`src/rtl/mem_loader_ctrl_pkg.sv`:
```
// ============================================================================
//  Module   : mem_loader_ctrl_pkg
//  Brief    : Shared states, status flags and sizes for the memory loader.
//  Revision : 1.0
// ============================================================================
`default_nettype none

package mem_loader_ctrl_pkg;

  localparam int COUNT_BYTES = 2;
  localparam int WORD_BYTES  = 4;

  typedef enum logic [2:0] {
    IDLE  = 3'd0,
    COUNT = 3'd1,
    DATA  = 3'd2,
    WRITE = 3'd3,
    RUN   = 3'd4,
    ERR   = 3'd5
  } ldrState_t;

  typedef struct packed {
    logic cpuReset;
    logic rxReady;
    logic busy;
    logic done;
    logic error;
  } ldrFlags_t;

  // Status outputs are a pure function of the state being entered.
  function automatic ldrFlags_t stateFlags(input ldrState_t s);
    ldrFlags_t f;
    f.cpuReset = (s != RUN);
    f.rxReady  = (s == COUNT) || (s == DATA);
    f.busy     = (s == COUNT) || (s == DATA) || (s == WRITE);
    f.done     = (s == RUN);
    f.error    = (s == ERR);
    return f;
  endfunction

endpackage

`default_nettype wire

```
`src/rtl/mem_loader_ctrl_word_pack.sv`:
```
// ============================================================================
//  Module   : ldr_word_pack
//  Brief    : Packs little-endian bytes into a word and flags the last byte.
//  Revision : 1.0
// ============================================================================
`default_nettype none

module ldr_word_pack
  import mem_loader_ctrl_pkg::*;
(
  input  logic        clk,
  input  logic        reset,
  input  logic        clear,
  input  logic        byteEn,
  input  logic [7:0]  byteIn,
  output logic [31:0] word,
  output logic        wordDone
);

  localparam int IW = $clog2(WORD_BYTES);
  localparam logic [IW-1:0] c_lastIdx = IW'(WORD_BYTES - 1);

  logic [IW-1:0] r_idx;
  logic [31:0]   r_word;

  always_ff @(posedge clk) begin
    if (reset || clear) begin
      r_idx  <= '0;
      r_word <= '0;
    end else if (byteEn) begin
      r_word[8*r_idx +: 8] <= byteIn;
      r_idx                <= (r_idx == c_lastIdx) ? '0 : r_idx + 1'b1;
    end
  end

  // Word including the byte being accepted this cycle, so the top can latch it
  // on the same edge that completes the word.
  always_comb begin
    word                = r_word;
    word[8*r_idx +: 8]  = byteIn;
  end

  assign wordDone = byteEn && (r_idx == c_lastIdx);

endmodule

`default_nettype wire

```
`src/rtl/mem_loader_ctrl.sv`:
```
// ============================================================================
//  Module   : mem_loader_ctrl
//  Brief    : Byte-stream program loader: holds the CPU in reset and writes words.
//  Revision : 1.0
// ============================================================================
`default_nettype none

module mem_loader_ctrl
  import mem_loader_ctrl_pkg::*;
#(
  parameter logic [31:0] BASE_ADR  = 32'h0000_0000,
  parameter int          MAX_WORDS = 64
) (
  input  logic        clk,
  input  logic        reset,
  input  logic        load_req,
  input  logic        rx_valid,
  input  logic [7:0]  rx_data,
  output logic        rx_ready,
  output logic        cpu_reset,
  output logic        Ext_MemWrite,
  output logic [31:0] Ext_WriteData,
  output logic [31:0] Ext_DataAdr,
  output logic        busy,
  output logic        done,
  output logic        error
);

  localparam logic [16:0] c_maxWords = 17'(MAX_WORDS);

  ldrState_t   r_state;
  ldrFlags_t   r_flags;
  logic        r_memWrite;
  logic [31:0] r_writeData;
  logic [31:0] r_dataAdr;
  logic [15:0] r_count;
  logic [15:0] r_index;
  logic        r_cntByte;

  logic        w_accept;
  logic        w_cntIsLast;
  logic [15:0] w_fullCount;
  logic [31:0] w_word;
  logic        w_wordDone;

  assign w_accept    = rx_valid && r_flags.rxReady;
  assign w_cntIsLast = (r_cntByte == 1'(COUNT_BYTES - 1));
  assign w_fullCount = {rx_data, r_count[7:0]};

  ldr_word_pack u_pack (
    .clk      (clk),
    .reset    (reset),
    .clear    (r_state == COUNT),
    .byteEn   ((r_state == DATA) && w_accept),
    .byteIn   (rx_data),
    .word     (w_word),
    .wordDone (w_wordDone)
  );

  always_ff @(posedge clk) begin
    if (reset) begin
      r_state     <= IDLE;
      r_flags     <= stateFlags(IDLE);
      r_memWrite  <= 1'b0;
      r_writeData <= '0;
      r_dataAdr   <= BASE_ADR;
      r_count     <= '0;
      r_index     <= '0;
      r_cntByte   <= 1'b0;
    end else begin
      r_memWrite <= 1'b0;
      case (r_state)
        IDLE, RUN, ERR: begin
          if (load_req) begin
            r_state   <= COUNT;
            r_flags   <= stateFlags(COUNT);
            r_count   <= '0;
            r_index   <= '0;
            r_cntByte <= 1'b0;
          end
        end
        COUNT: begin
          if (w_accept) begin
            if (!w_cntIsLast) begin
              r_count[7:0] <= rx_data;
              r_cntByte    <= r_cntByte + 1'b1;
            end else begin
              r_count   <= w_fullCount;
              r_cntByte <= 1'b0;
              r_index   <= '0;
              if (w_fullCount == 16'd0) begin
                r_state <= RUN;
                r_flags <= stateFlags(RUN);
              end else if ({1'b0, w_fullCount} > c_maxWords) begin
                r_state <= ERR;
                r_flags <= stateFlags(ERR);
              end else begin
                r_state <= DATA;
                r_flags <= stateFlags(DATA);
              end
            end
          end
        end
        DATA: begin
          if (w_wordDone) begin
            r_writeData <= w_word;
            r_dataAdr   <= BASE_ADR + {14'd0, r_index, 2'b00};
            r_memWrite  <= 1'b1;
            r_state     <= WRITE;
            r_flags     <= stateFlags(WRITE);
          end
        end
        WRITE: begin
          if (r_index + 16'd1 == r_count) begin
            r_state <= RUN;
            r_flags <= stateFlags(RUN);
          end else begin
            r_index <= r_index + 16'd1;
            r_state <= DATA;
            r_flags <= stateFlags(DATA);
          end
        end
        default: begin
          r_state <= IDLE;
          r_flags <= stateFlags(IDLE);
        end
      endcase
    end
  end

  assign rx_ready      = r_flags.rxReady;
  assign cpu_reset     = r_flags.cpuReset;
  assign busy          = r_flags.busy;
  assign done          = r_flags.done;
  assign error         = r_flags.error;
  assign Ext_MemWrite  = r_memWrite;
  assign Ext_WriteData = r_writeData;
  assign Ext_DataAdr   = r_dataAdr;

endmodule

`default_nettype wire

```
`config.mk`:
```
export PLATFORM = asap7
export DESIGN_NAME = mem_loader_ctrl
export DESIGN_NICKNAME = d
export VERILOG_FILES = /design/src/rtl/mem_loader_ctrl_pkg.sv /design/src/rtl/mem_loader_ctrl_word_pack.sv /design/src/rtl/mem_loader_ctrl.sv
export SDC_FILE = /design/constraint.sdc
export NUM_CORES = 1
export LEC_CHECK = 0
export BUFFER_PORTS_ARGS = -buffer_cell BUFx2_ASAP7_75t_R
export CAP_MARGIN = 20
export CORE_MARGIN = 1
export CORE_UTILIZATION = 63
export CORNER = WC
export DETAILED_ROUTE_END_ITERATION = 6
export GPL_TIMING_DRIVEN = 1
export HOLD_SLACK_MARGIN = 8.0
export PLACE_DENSITY = 0.85
export SLEW_MARGIN = 25
export SYNTH_ARGS = -nofsm -noshare
export SYNTH_HDL_FRONTEND = slang
export SYNTH_SLANG_ARGS = --single-unit
```
`constraint.sdc`:
```
# times in ps, capacitances in fF
create_clock -name clk -period 1210 [get_ports clk]
set_clock_uncertainty 15 [all_clocks]
set_input_delay 363 -clock clk [delete_from_list [all_inputs] [get_ports clk]]
set_output_delay 363 -clock clk [all_outputs]
set_load 10 [all_outputs]
```
Word level (Yosys, flattened, before mapping)
Index checks and enable logic that the tools add are counted.

storage, ports and cells
  memories kept = 0
  output and inout bits = 70
  memory bits (writable) = 0
  bits in latches = 0
  register bits after elaboration = 124
  memory bits (read-only) = 0

operators by class
  divide/modulo/power cells = 0
  magnitude comparators = 1
  bitwise operators = 1
  shift-type cells = 2
  reductions and logical operators = 16
  equality and inequality tests = 13
  $mul = 0
  $add $sub $neg = 4
  muxes and demuxes = 32

operators with widths
  cell                     count
  $mux 16                  5
  $pmux 16 s3              1
  $neg 5->34               1
  $shift 8x34->32 const A  1
  $shiftx 8x34->32         1
  $bwmux 32                1
  $pmux 16 s2              1
  $mux 5                   6
  $mux 3                   7
  $pmux 5 s4               1
  $add 16x1->16 const B    1
  $eq 16x16->1             1
  $gt 16x7->1 const B      1
  $logic_not 16->1         1
  $mux 8                   2
  $pmux 3 s4               1
  $reduce_and 4->1         3
  $ne 2x2->1 const B       5
  $eq 3x2->1 const B       2
  $eq 3x3->1 const B       2
  $reduce_and 5->1         1
  $mux 1                   4
  $mux 4                   1
  $eq 3x1->1 const B       1
  16 further kinds         18

Longest topological paths before layout
Gate-level depths: netlist of run 1.

  depth after elaboration = 6
  mapped depth = 11

Modules after synthesis
Synthesis of run 1 repeated with hierarchy kept, for this count alone.

unflattened totals
  cells, all modules = 837
  area total of the unflattened synthesis = 101.039 µm²

modules (own cells, without submodules)
  module           sequential area each (µm²)  area each (µm²)  instances  cells an instance
  mem_loader_ctrl  26.244                      72.229           1          596
  ldr_word_pack    9.914                       28.810           1          241

Least setup slack after synthesis of run 1
No wires, ideal clock.

  path type = input to register
  start point = input rx_valid
  end point = register r_flags, in the netlist busy
  library setup time = 7.9 ps
  arrival time = 736.9 ps
  stages = 9
  path buffers = 2
  slack = 450.2 ps
  data required time = 1,187.1 ps
  cells stage by stage = AND2x2 > NAND2x1 > OR3x1 > BUFx2 > AO21x1 > OR2x2 > OR4x1 > OA211x2 > BUFx6f

between the ends
  longest elaborated chain between the ends = 5
  elaborated cells between the ends (all ways) = 6
  those cells by class = 2 x eq/ne; 4 x reduce/logical

RTL lines
  item                                 line                             RTL
  from (decl)                          mem_loader_ctrl.sv:17            input logic rx_valid,
  $logic_and 1x1->1 *                  mem_loader_ctrl.sv:46            assign w_accept = rx_valid && r_flags.rxReady;
  $logic_and 1x1->1                    mem_loader_ctrl.sv:54            .byteEn ((r_state == DATA) && w_accept),
  $logic_and 1x1->1                    mem_loader_ctrl_word_pack.sv:43  assign wordDone = byteEn && (r_idx == c_lastIdx);
  $ne 2x1->1 (no source line)          -
  $reduce_and 4->1 (no source line) *  -
  to (signal assigned)                 mem_loader_ctrl.sv:63            r_flags <= stateFlags(IDLE);
  to (signal assigned)                 mem_loader_ctrl.sv:76            r_flags <= stateFlags(COUNT);
  to (signal assigned)                 mem_loader_ctrl.sv:93            r_flags <= stateFlags(RUN);
  to (decl)                            mem_loader_ctrl.sv:32            ldrFlags_t r_flags;

Mark *: on every way between the ends. The rest lies on a longest branch, timed or not.
A chain may end at the register's enable or synchronous reset.

Worst setup path in the final report of run 1
  start point = register r_index[1]
  end point = register r_index[6]

between the ends
  longest elaborated chain between the ends = 4
  elaborated cells between the ends (all ways) = 6
  those cells by class = 1 x add/sub; 2 x eq/ne; 2 x mux; 1 x reduce/logical

RTL lines
  item                               line                                            RTL
  from (decl)                        mem_loader_ctrl.sv:37                           logic [15:0] r_index;
  from (signal assigned)             mem_loader_ctrl.sv:118                          r_index <= r_index + 16'd1;
  $add 16x1->16 *                    mem_loader_ctrl.sv:114, mem_loader_ctrl.sv:118
  $eq 16x16->1                       mem_loader_ctrl.sv:114                          if (r_index + 16'd1 == r_count) begin
  $ne 2x2->1 (no source line)        -
  $reduce_and 5->1 (no source line)  -

Mark *: on every way between the ends. The rest lies on a longest branch, timed or not. The select of a mux whose other input is x is not followed.

==> results of run 1 <==
==> layout make-up <==
| cell class | instances | area share (%) |
|---|---|---|
| well taps | 86 | 2.71 |
| clock buffers | 28 | 5.86 |
| multi-input cells | 379 | 43.7 |
| clock inverters | 4 | 0.315 |
| flip-flops and latches | 116 | 36.5 |
| inverters | 99 | 4.69 |
| repair buffers | 69 | 5.48 |
| tie cells | 16 | 0.756 |
==> worst register-to-register path: cells and delay by family (launching register included) <==
kind / cells / stage delay [ps]
AO/OA/AOI/OAI: 2 / 144
XOR/XNOR: 1 / 48
AND/OR/NAND/NOR: 5 / 455
flip-flops: 1 / 109
==> registers in the layout (all words and copies together) (netlist names), 2 cells and up <==
register,count
Ext_DataAdr,16
u_pack.r_idx,2
r_count,16
r_state,3
r_index,16
Ext_WriteData,32
u_pack.r_word,24
==> path summary, 6_finish.rpt <==
| kind | startpoint | end | slack (ps) |
|---|---|---|---|
| max | r_index[1] | r_index[6] | 428 |
| min | Ext_WriteData[21] | Ext_WriteData[21] | 63 |
| max reg2reg | r_index[1] | r_index[6] | 428 |
| min reg2reg | Ext_WriteData[21] | Ext_WriteData[21] | 63 |
==> power breakdown <==
part           switching [uW]  leakage, uW  internal [uW]
clock network            36.6        0.115           72.9
logic                    10.4        0.878           4.72
registers               0.696        0.293           90.7
total                    47.6         1.29            168
==> cells by family (layout without fill, tap and decap cells) <==
kind of cell / count (synthesis) / in the layout / share of synthesized area (%)
buffers and inverters: 207 / 200 / 14.5
and+or+nand+nor: 190 / 190 / 20.5
AOI/OAI and AO/OA: 169 / 169 / 22.3
DFF: 116 / 116 / 38.9
xor gates and xnor gates: 20 / 20 / 3.72
other: 1 / 16 / 0.0503
==> cells in the mapped netlist (5+ instances only) <==
cell / instances
DFFHQNx1: 116
BUFx2: 102
INVx1: 99
NAND2x1: 61
OA211x2: 51
AO21x1: 33
AND2x2: 26
AND3x1: 26
AOI21x1: 24
AO22x1: 20
OA21x2: 18
NOR2x1: 17
OR3x1: 17
XNOR2x2: 13
OR2x2: 12
AO32x1: 8
OR4x1: 8
AND4x1: 7
AND4x2: 5
OAI21x1: 5
XOR2x2: 5
==> through the flow <==
stage | setup slack (ps) | cells
after floorplan | 450 | 718
after global placement | 366 | 765
after detailed placement | 357 | 765
after CTS | 432 | 797
after global routing | 405 | 797
final | 428 | 797
==> per-layer routing <==
metal / wire, um / GRT usage (%) / up-vias
M1: - / - / 2256
M2: 549 / 21.4 / 3173
M3: 827 / 22.0 / 321
M4: 131 / 3.39 / 73
M5: 54 / 3.63 / 0
M6: 0 / 0 / 0
M7: 0 / 0 / -
==> impl_metrics.toml, run 1 <==
[outcome]
status = "finished, final reports clean"

[synthesis]
ys.flop_type = "DFFHQNx1"
ys_types = 38
yosys_warnings = 1
yosys_register_bits = 116
synthArstFlopShare_pct = 0
syn-mean-instance-area_um2 = 0.124
synth_top_area_share_pct = 38.9
synth_top_cells_by_area = "DFFHQNx1 (39%), BUFx2 (8.6%), OA211x2 (6.8%)"
synth_cells = 703
syn-cell-area_um2 = 86.9
yosysSeqAreaShare_pct = 38.9
synth.largest_area_cell = "DFFHQNx1"

[timing]
maxSlewViolCount = 0
fmax_mhz = 1280
hold_viol = 0
hold_ws_ps = 62.7
slew-limit-headroom_pct = 31.3
layout_min_cycle_time_ps = 782
setup_tns_ps = 0
rsz0062_at_grt = "no"
fin_crit_sh_pct = 64.6
finalSetupViolCount = 0
worst_pin_slew_ps = 220

[detailed_routing]
drc = 0
via_per_inst = 7.31
wl_per_cell_um = 1.96
drtIter0Drc = 130
wirelength_um = 1560
ant_nets = 0
vias = 5823
first_pass_iters = 4

[die]
dieArea_um2 = 189
die_x_um = 13.7
placeableCoreArea_um2 = 136
io-pin-count = 82
fp.dieH_um = 13.7
std_cell_rows = 43
start_util_pct = 63.9

[critical_path]
path_depth = 8
path_delay_family = "simple AND/OR/NAND/NOR gates"
worstPathMaxFanout = 16
crit_chain = "OR4x1, OR3x1, OR3x1, XNOR2x2, AND5x2, AOI211x1, AND5x1, AO21x1"
critPathMostFrequentCell = "OR3x1"
critPathRequiredTime_ps = 1308
crit_type = "flip-flop to flip-flop"
reg2regPathDepth = 8
slowest_stage = "OR4x1"
endpoint_kind = "flip-flop"
critPathLaunchType = "flip-flop"
worst-path-buf-inv = 0
arrival_ps = 880
cpPeakStageDelay_ps = 139

[clock_network]
ctsHoldBuffers = 0
clk_pin_slew_ps = 22
clk_path_buf_depth = 2
htreeDepth = 4
cts_sinks = 116
postCtsSetupRepairBufs = 0
cts_tree = "done"
postCtsResizedCells = 0
cts_buffers = 17
cts_root_buf = "BUFx4"
clock_latency_ps = 123

[global_route]
grt_max_degree = 53
track_usage_pct = 10.4
gr-total-overflow = 0
grt_pass1_wl_um = 2570
grt_pass1_vias = 5582

[cells_and_area]
final_area_um2 = 92.6
regArea_um2 = 33.8
layout_common_cells = "DFFHQNx1 (116), INVx1 (98), BUFx2 (71), NAND2x1 (61), OA211x2 (51)"
diodes = 0
synthToLayoutAreaGrowth_pct = 6.54
multi_input_area_um2 = 40.4
final_common_cell = "DFFHQNx1"
finish.utilization_pct = 68.1
drive_gt1_share_pct = 33.8
n_fill_cell = 686
layout.nets = 710

[power]
pwr_density_cell_nw_per_um2 = 2350
total_power_uw = 217
ir_worst_vdd_v = 0.00128
p_leak_uw = 1.29

[min_path]
whs_path_depth = 1
worst_hold_path_type = "flip-flop to flip-flop"

[placed_design]
place_congestion = 0.559
io_buffers = 65
hpwlAfterDp_um = 1090
placed_cell_area_um2 = 86.9

[job]
cap_violations = 0
(Power assumes the default switching activity.)
==> inputs of run 2 (changes only) <==
--- a/config.mk
+++ b/config.mk
@@ -5,15 +5,16 @@
 export SDC_FILE = /design/constraint.sdc
 export NUM_CORES = 1
 export LEC_CHECK = 0
+export ABC_AREA = 1
 export BUFFER_PORTS_ARGS = -buffer_cell BUFx2_ASAP7_75t_R
 export CAP_MARGIN = 20
 export CORE_MARGIN = 1
-export CORE_UTILIZATION = 63
+export CORE_UTILIZATION = 59
 export CORNER = WC
 export DETAILED_ROUTE_END_ITERATION = 6
 export GPL_TIMING_DRIVEN = 1
 export HOLD_SLACK_MARGIN = 8.0
-export PLACE_DENSITY = 0.85
+export PLACE_DENSITY = 0.8
 export SLEW_MARGIN = 25
 export SYNTH_ARGS = -nofsm -noshare
 export SYNTH_HDL_FRONTEND = slang
==> constraint.sdc (replaced) <==
# times in ps, capacitances in fF
create_clock -name clk -period 756 [get_ports clk]
set_clock_uncertainty 15 [all_clocks]
set_input_delay 226.8 -clock clk [delete_from_list [all_inputs] [get_ports clk]]
set_output_delay 226.8 -clock clk [all_outputs]
set_load 10 [all_outputs]
==> run 2 against run 1 <==
Compared with the run above: non-clock buffer count up 8; via count up 12%; die area up 15%; clock-buffer cell count unchanged; global-route usage up 0.17 points; hold slack worse by 0.59 ps; first-iteration DRC count down 36%; register-to-register slack worse by 370 ps; design area up 14%; power up 120%; maximum frequency up 12%; final cell count up 18%; critical path type unchanged.
==> impl_metrics.toml, run 2 <==
[outcome]
status = "finished, final reports clean"

[detailed_routing]
wirelength_um = 1820
wl_per_cell_um = 1.94
first_pass_iters = 4
highest_layer = "M5"
via_per_inst = 6.95
drc = 0
vias = 6523
routedLengthm2_um = 680
m4_wirelength_um = 137
drtIter0Drc = 83
ant_nets = 0
wl_m3_um = 933

[min_path]
worst_hold_path_type = "flip-flop to flip-flop"
min_to = "u_pack.r_word[0]"
worstHoldStart = "u_pack.r_word[0]"
whs_path_depth = 1

[clock_network]
cts_buffers = 17
clk_path_buf_depth = 2
cts_root_buf = "BUFx4"
postCtsSetupRepairBufs = 0
htreeDepth = 4
cts_sinks = 116
ctsHoldBuffers = 0
cts_tree = "done"
postCtsResizedCells = 0
clock_latency_ps = 122
clk_pin_slew_ps = 22

[power]
pwr_density_cell_nw_per_um2 = 4450
intPower_uw = 322
swShare_pct = 31.1
netSwitchingPower_uw = 146
p_leak_uw = 1.44
p_comb_share_pct = 26.1
ir_worst_vdd_v = 0.00171
p_seq_share_pct = 35.4
clkPwrFrac_pct = 38.5

[synthesis]
synthTopCellsByCount = "INVx1 (129), DFFHQNx1 (116), AOI21x1 (84), AO21x1 (70), OA21x2 (66)"
yosysSeqAreaShare_pct = 35.4
synth.largest_area_cell = "DFFHQNx1"
synth_top_cells_by_area = "DFFHQNx1 (35%), AOI21x1 (10%), OA21x2 (7.0%)"
syn-mean-instance-area_um2 = 0.122
ys.flop_type = "DFFHQNx1"
synth_top_area_share_pct = 35.4
ys_types = 35
synthArstFlopShare_pct = 0
synth_cells = 786
yosys_warnings = 1
syn-cell-area_um2 = 95.7
yosys_register_bits = 116
synth_most_common_cell = "INVx1"

[timing]
rsz0062_at_grt = "no"
fin_crit_sh_pct = 92.2
hold_viol = 0
slew-limit-headroom_pct = 41.3
setup_tns_ps = 0
maxSlewViolCount = 0
worst_pin_slew_ps = 188
finalSetupViolCount = 0
fmax_mhz = 1430
layout_min_cycle_time_ps = 697

[die]
die_x_um = 14.7
std_cell_rows = 46
fp.dieH_um = 14.7
start_util_pct = 60.7
placeableCoreArea_um2 = 158
io-pin-count = 82
dieArea_um2 = 217

[placed_design]
place_congestion = 0.564
placed_cell_area_um2 = 99.1
hpwlAfterDp_um = 1320
io_buffers = 65

[cells_and_area]
regArea_um2 = 33.8
layout_common_cells = "INVx1 (126), DFFHQNx1 (116), AOI21x1 (84), BUFx2 (75), AO21x1 (70)"
layout.nets = 845
largest_reg_flops = 32
n_fill_cell = 805
synthToLayoutAreaGrowth_pct = 10.3
multi_input_area_um2 = 50.4
diodes = 0
drive_gt1_share_pct = 29.1
final_area_um2 = 105
finish.utilization_pct = 66.9
final_common_cell = "INVx1"

[critical_path]
cpPeakStageDelay_ps = 126
crit_type = "flip-flop to flip-flop"
critPathRequiredTime_ps = 832
arrival_ps = 773
r2r_setup_slack_ps = 59
reg2regPathDepth = 13
critPathLaunchType = "flip-flop"
worstPathMaxFanout = 9
endpoint_kind = "flip-flop"
r2r-end = "r_index[14]"
r2r_start = "r_index[0]"
slowest_stage = "DFFHQNx1"
crit_chain = "NOR2x2, NAND2x2, NOR2x2, AOI21x1, NOR2x1, XOR2x2, NOR2x1, NAND2x1, NOR2x1, AOI21x1, BUFx2, NAND2x1, AOI21x1"

[global_route]
grt_max_degree = 59
grt_pass1_wl_um = 2910
gr-total-overflow = 0
grt_pass1_vias = 6220
track_usage_pct = 10.5

[job]
cap_violations = 0
[run 2: cells by family (layout without fill, tap and decap cells)]
family	Yosys count	after routing	synth area share [%]
other cells	1	16	0.0457
xor+xnor	13	13	2.23
flops	116	116	35.4
buf+inv	196	241	11.9
simple gates	181	181	19.3
compound gates	279	279	31.2
[run 2: routing by layer]
metal | vias to the layer above | GRT usage, %
M7 | - | 0
M6 | 0 | 0
M4 | 68 | 2.78
M3 | 327 | 22.3
M1 | 2583 | -
M2 | 3545 | 22.6
M5 | 0 | 3.44
[run 2: how the worst max path moves through the flow]
| stage | slack [ps] | cells after the start | endpoint | startpoint |
|---|---|---|---|---|
| 2_1_floorplan | 157 | 10 | busy | load_req |
| 3_3_place_gp | 93 | 13 | r_index[14] | r_index[0] |
| 3_5_place_dp | 76 | 13 | r_index[12] | r_index[0] |
| 4_1_cts | 61 | 13 | r_index[11] | r_index[0] |
| 5_1_grt | 32 | 13 | r_index[13] | r_index[0] |
| 6_report | 59 | 13 | r_index[14] | r_index[0] |
[run 2: final cells by class]
cell class / instances / area share [%]
tap: 92 / 2.54
multi-input combinational: 473 / 47.7
inverter: 132 / 5.57
sequential: 116 / 32.1
timing repair buffer: 77 / 5.86
clock inverter: 4 / 0.276
clock buffer: 28 / 5.28
tie: 16 / 0.663
[run 2: metrics by stage]
step	setup slack, ps	power [uW]	hold slack (ps)	cells
finish	59.1	470	62.1	938
global route	32.0	481	65.1	938
CTS	60.7	470	62.8	936
detailed placement	76.1	292	62.4	904
global placement	92.6	289	61.7	902
floorplan	157	282	60.1	801
[run 2: worst max-delay path, delay by kind of cell, from the launching register on]
family                 cells  cell delay (ps)
flip-flops                 1              126
XOR/XNOR                   1               64
AND/OR/NAND/NOR            8              288
AO/OA/AOI/OAI              3               95
buffers and inverters      1               70
[run 2: power by group through the flow]
stage | sequential [uW] | clock [uW] | combinational [uW]
2_1_floorplan | 167 | 0 | 115
3_3_place_gp | 170 | 0 | 119
3_5_place_dp | 171 | 0 | 121
5_1_grt | 167 | 187 | 128
4_1_cts | 166 | 182 | 122
6_report | 166 | 181 | 123
==> inputs of run 3 (changes only) <==
--- a/config.mk
+++ b/config.mk
@@ -5,16 +5,15 @@
 export SDC_FILE = /design/constraint.sdc
 export NUM_CORES = 1
 export LEC_CHECK = 0
-export ABC_AREA = 1
 export BUFFER_PORTS_ARGS = -buffer_cell BUFx2_ASAP7_75t_R
 export CAP_MARGIN = 20
 export CORE_MARGIN = 1
-export CORE_UTILIZATION = 59
+export CORE_UTILIZATION = 31
 export CORNER = WC
 export DETAILED_ROUTE_END_ITERATION = 6
 export GPL_TIMING_DRIVEN = 1
 export HOLD_SLACK_MARGIN = 8.0
-export PLACE_DENSITY = 0.8
+export PLACE_DENSITY = 0.48
 export SLEW_MARGIN = 25
 export SYNTH_ARGS = -nofsm -noshare
 export SYNTH_HDL_FRONTEND = slang
==> run 3 against run 2 <==
Compared with the run above: final cell count decreased by 10%; wire length is 1.4% lower; via count fell by 11%; critical path type unchanged; critical endpoint is now r_index[6]; largest power group unchanged; highest routed layer unchanged.
==> impl_metrics.toml, run 3 (synthesis results as in run 1) <==
[clock_network]
cts_root_buf = "BUFx4"
clk_path_buf_depth = 2
cts_buffers = 17
cts_tree = "done"
clock_latency_ps = 123
cts_sinks = 116
postCtsSetupRepairBufs = 0
postCtsResizedCells = 0
ctsHoldBuffers = 0
htreeDepth = 4
clk_pin_slew_ps = 23

[cells_and_area]
final_common_cell = "DFFHQNx1"
synthToLayoutAreaGrowth_pct = 9.04
drive_gt1_share_pct = 34.4
layout_common_cells = "DFFHQNx1 (116), INVx1 (98), BUFx2 (75), NAND2x1 (61), OA211x2 (51)"
diodes = 0
post_layout_nonfiller_instances = 840
largest_reg_flops = 32
layout.nets = 717

[detailed_routing]
wirelength_um = 1790
via_per_inst = 6.93
vias = 5819
drc = 0
wl_m3_um = 804
ant_nets = 0
first_pass_iters = 4
drtIter0Drc = 162
m4_wirelength_um = 133
wl_per_cell_um = 2.13
routedLengthm2_um = 806

[timing]
maxSlewViolCount = 0
fmax_mhz = 1400
fin_crit_sh_pct = 94.4
worst_pin_slew_ps = 207
finalSetupViolCount = 0
setup_tns_ps = 0
slew-limit-headroom_pct = 35.4
rsz0062_at_grt = "no"
hold_viol = 0
layout_min_cycle_time_ps = 714

[critical_path]
worstPathMaxFanout = 12
worst-path-buf-inv = 0
r2r_setup_slack_ps = 42
critPathMostFrequentCell = "OR3x1"
path_delay_family = "simple AND/OR/NAND/NOR gates"
critPathLaunchType = "flip-flop"
endpoint_kind = "flip-flop"
r2r_start = "r_index[2]"
r2r-end = "r_index[6]"
slowest_stage = "OR4x1"
cpPeakStageDelay_ps = 111
critPathRequiredTime_ps = 854
reg2regPathDepth = 8
crit_chain = "OR4x1, OR3x1, OR3x1, XNOR2x2, AND5x2, AOI211x1, AND5x1, AO21x1"
arrival_ps = 812
crit_type = "flip-flop to flip-flop"

[global_route]
grt_pass1_wl_um = 2750
grt_max_degree = 53
gr-total-overflow = 0
track_usage_pct = 6.26
grt_pass1_vias = 5284

[power]
total_power_uw = 354
ir_worst_vdd_v = 0.00190
p_leak_uw = 1.30
pwr_density_cell_nw_per_um2 = 3730

[die]
io-pin-count = 82
dieArea_um2 = 351
fp.dieH_um = 18.7
std_cell_rows = 61
start_util_pct = 31.6
die_x_um = 18.7
placeableCoreArea_um2 = 275

[outcome]
status = "finished, final reports clean"

[placed_design]
place_congestion = 0.575
dp.cells = 808
hpwlAfterDp_um = 1260
io_buffers = 65

[min_path]
min_to = "Ext_WriteData[1]"
worstHoldStart = "Ext_WriteData[1]"
whs_path_depth = 1
worst_hold_path_type = "flip-flop to flip-flop"

[job]
cap_violations = 0
[run 3: worst register-to-register path: stages, from the launching register on]
cell and delay (ps):
DFFHQNx1 97, OR4x1 112, OR3x1 87, OR3x1 59, XNOR2x2 48, AND5x2 75, AOI211x1 99, AND5x1 77
AO21x1 35
[run 3: report_power, final]
group	switching (uW)	internal, uW	total [uW]	leakage, uW
Combinational	16.9	7.62	25.4	0.889
Sequential	1.16	145	146	0.293
Clock	67.3	115	182	0.119
Total	85.4	267	354	1.30
[run 3: worst max-delay path by stage]
stage               depth (start not counted)        from    endpoint
floorplan                                  11  r_index[1]        busy
global placement                            9  r_index[2]  r_index[6]
detailed placement                          9  r_index[2]  r_index[6]
CTS                                         8  r_index[2]  r_index[6]
global route                                8  r_index[2]  r_index[6]
finish                                      8  r_index[2]  r_index[6]
[run 3: final cells by class]
cell class              count  area, um2
fillers                  1311        180
multi-input cells         379       40.4
flip-flops and latches    116       33.8
repair buffers             76       5.60
clock buffers              23       4.99
inverters                  99       4.34
well taps                 122       3.56
clock inverters             9       1.33
tie cells                  16      0.700
[run 3: stage by stage]
stage	hold WS (ps)	area [um2]	utilization, %	setup WS [ps]
6_report	62.8	94.8	34.5	42.2
5_1_grt	65.3	94.8	34.5	17.1
4_1_cts	64.0	94.8	34.5	45.6
3_5_place_dp	63.4	88.4	32.2	46.9
3_3_place_gp	62.9	88.4	32.2	63.2
2_1_floorplan	60.6	87.6	-	112
[run 3: routing by layer]
metal  share of wire, %  global-route usage, %
M2                   45                   15.5
M3                   45                   11.4
M4                  7.4                   2.28
M5                  2.5                   1.57
M6                    0                      0
M7                    0                      0
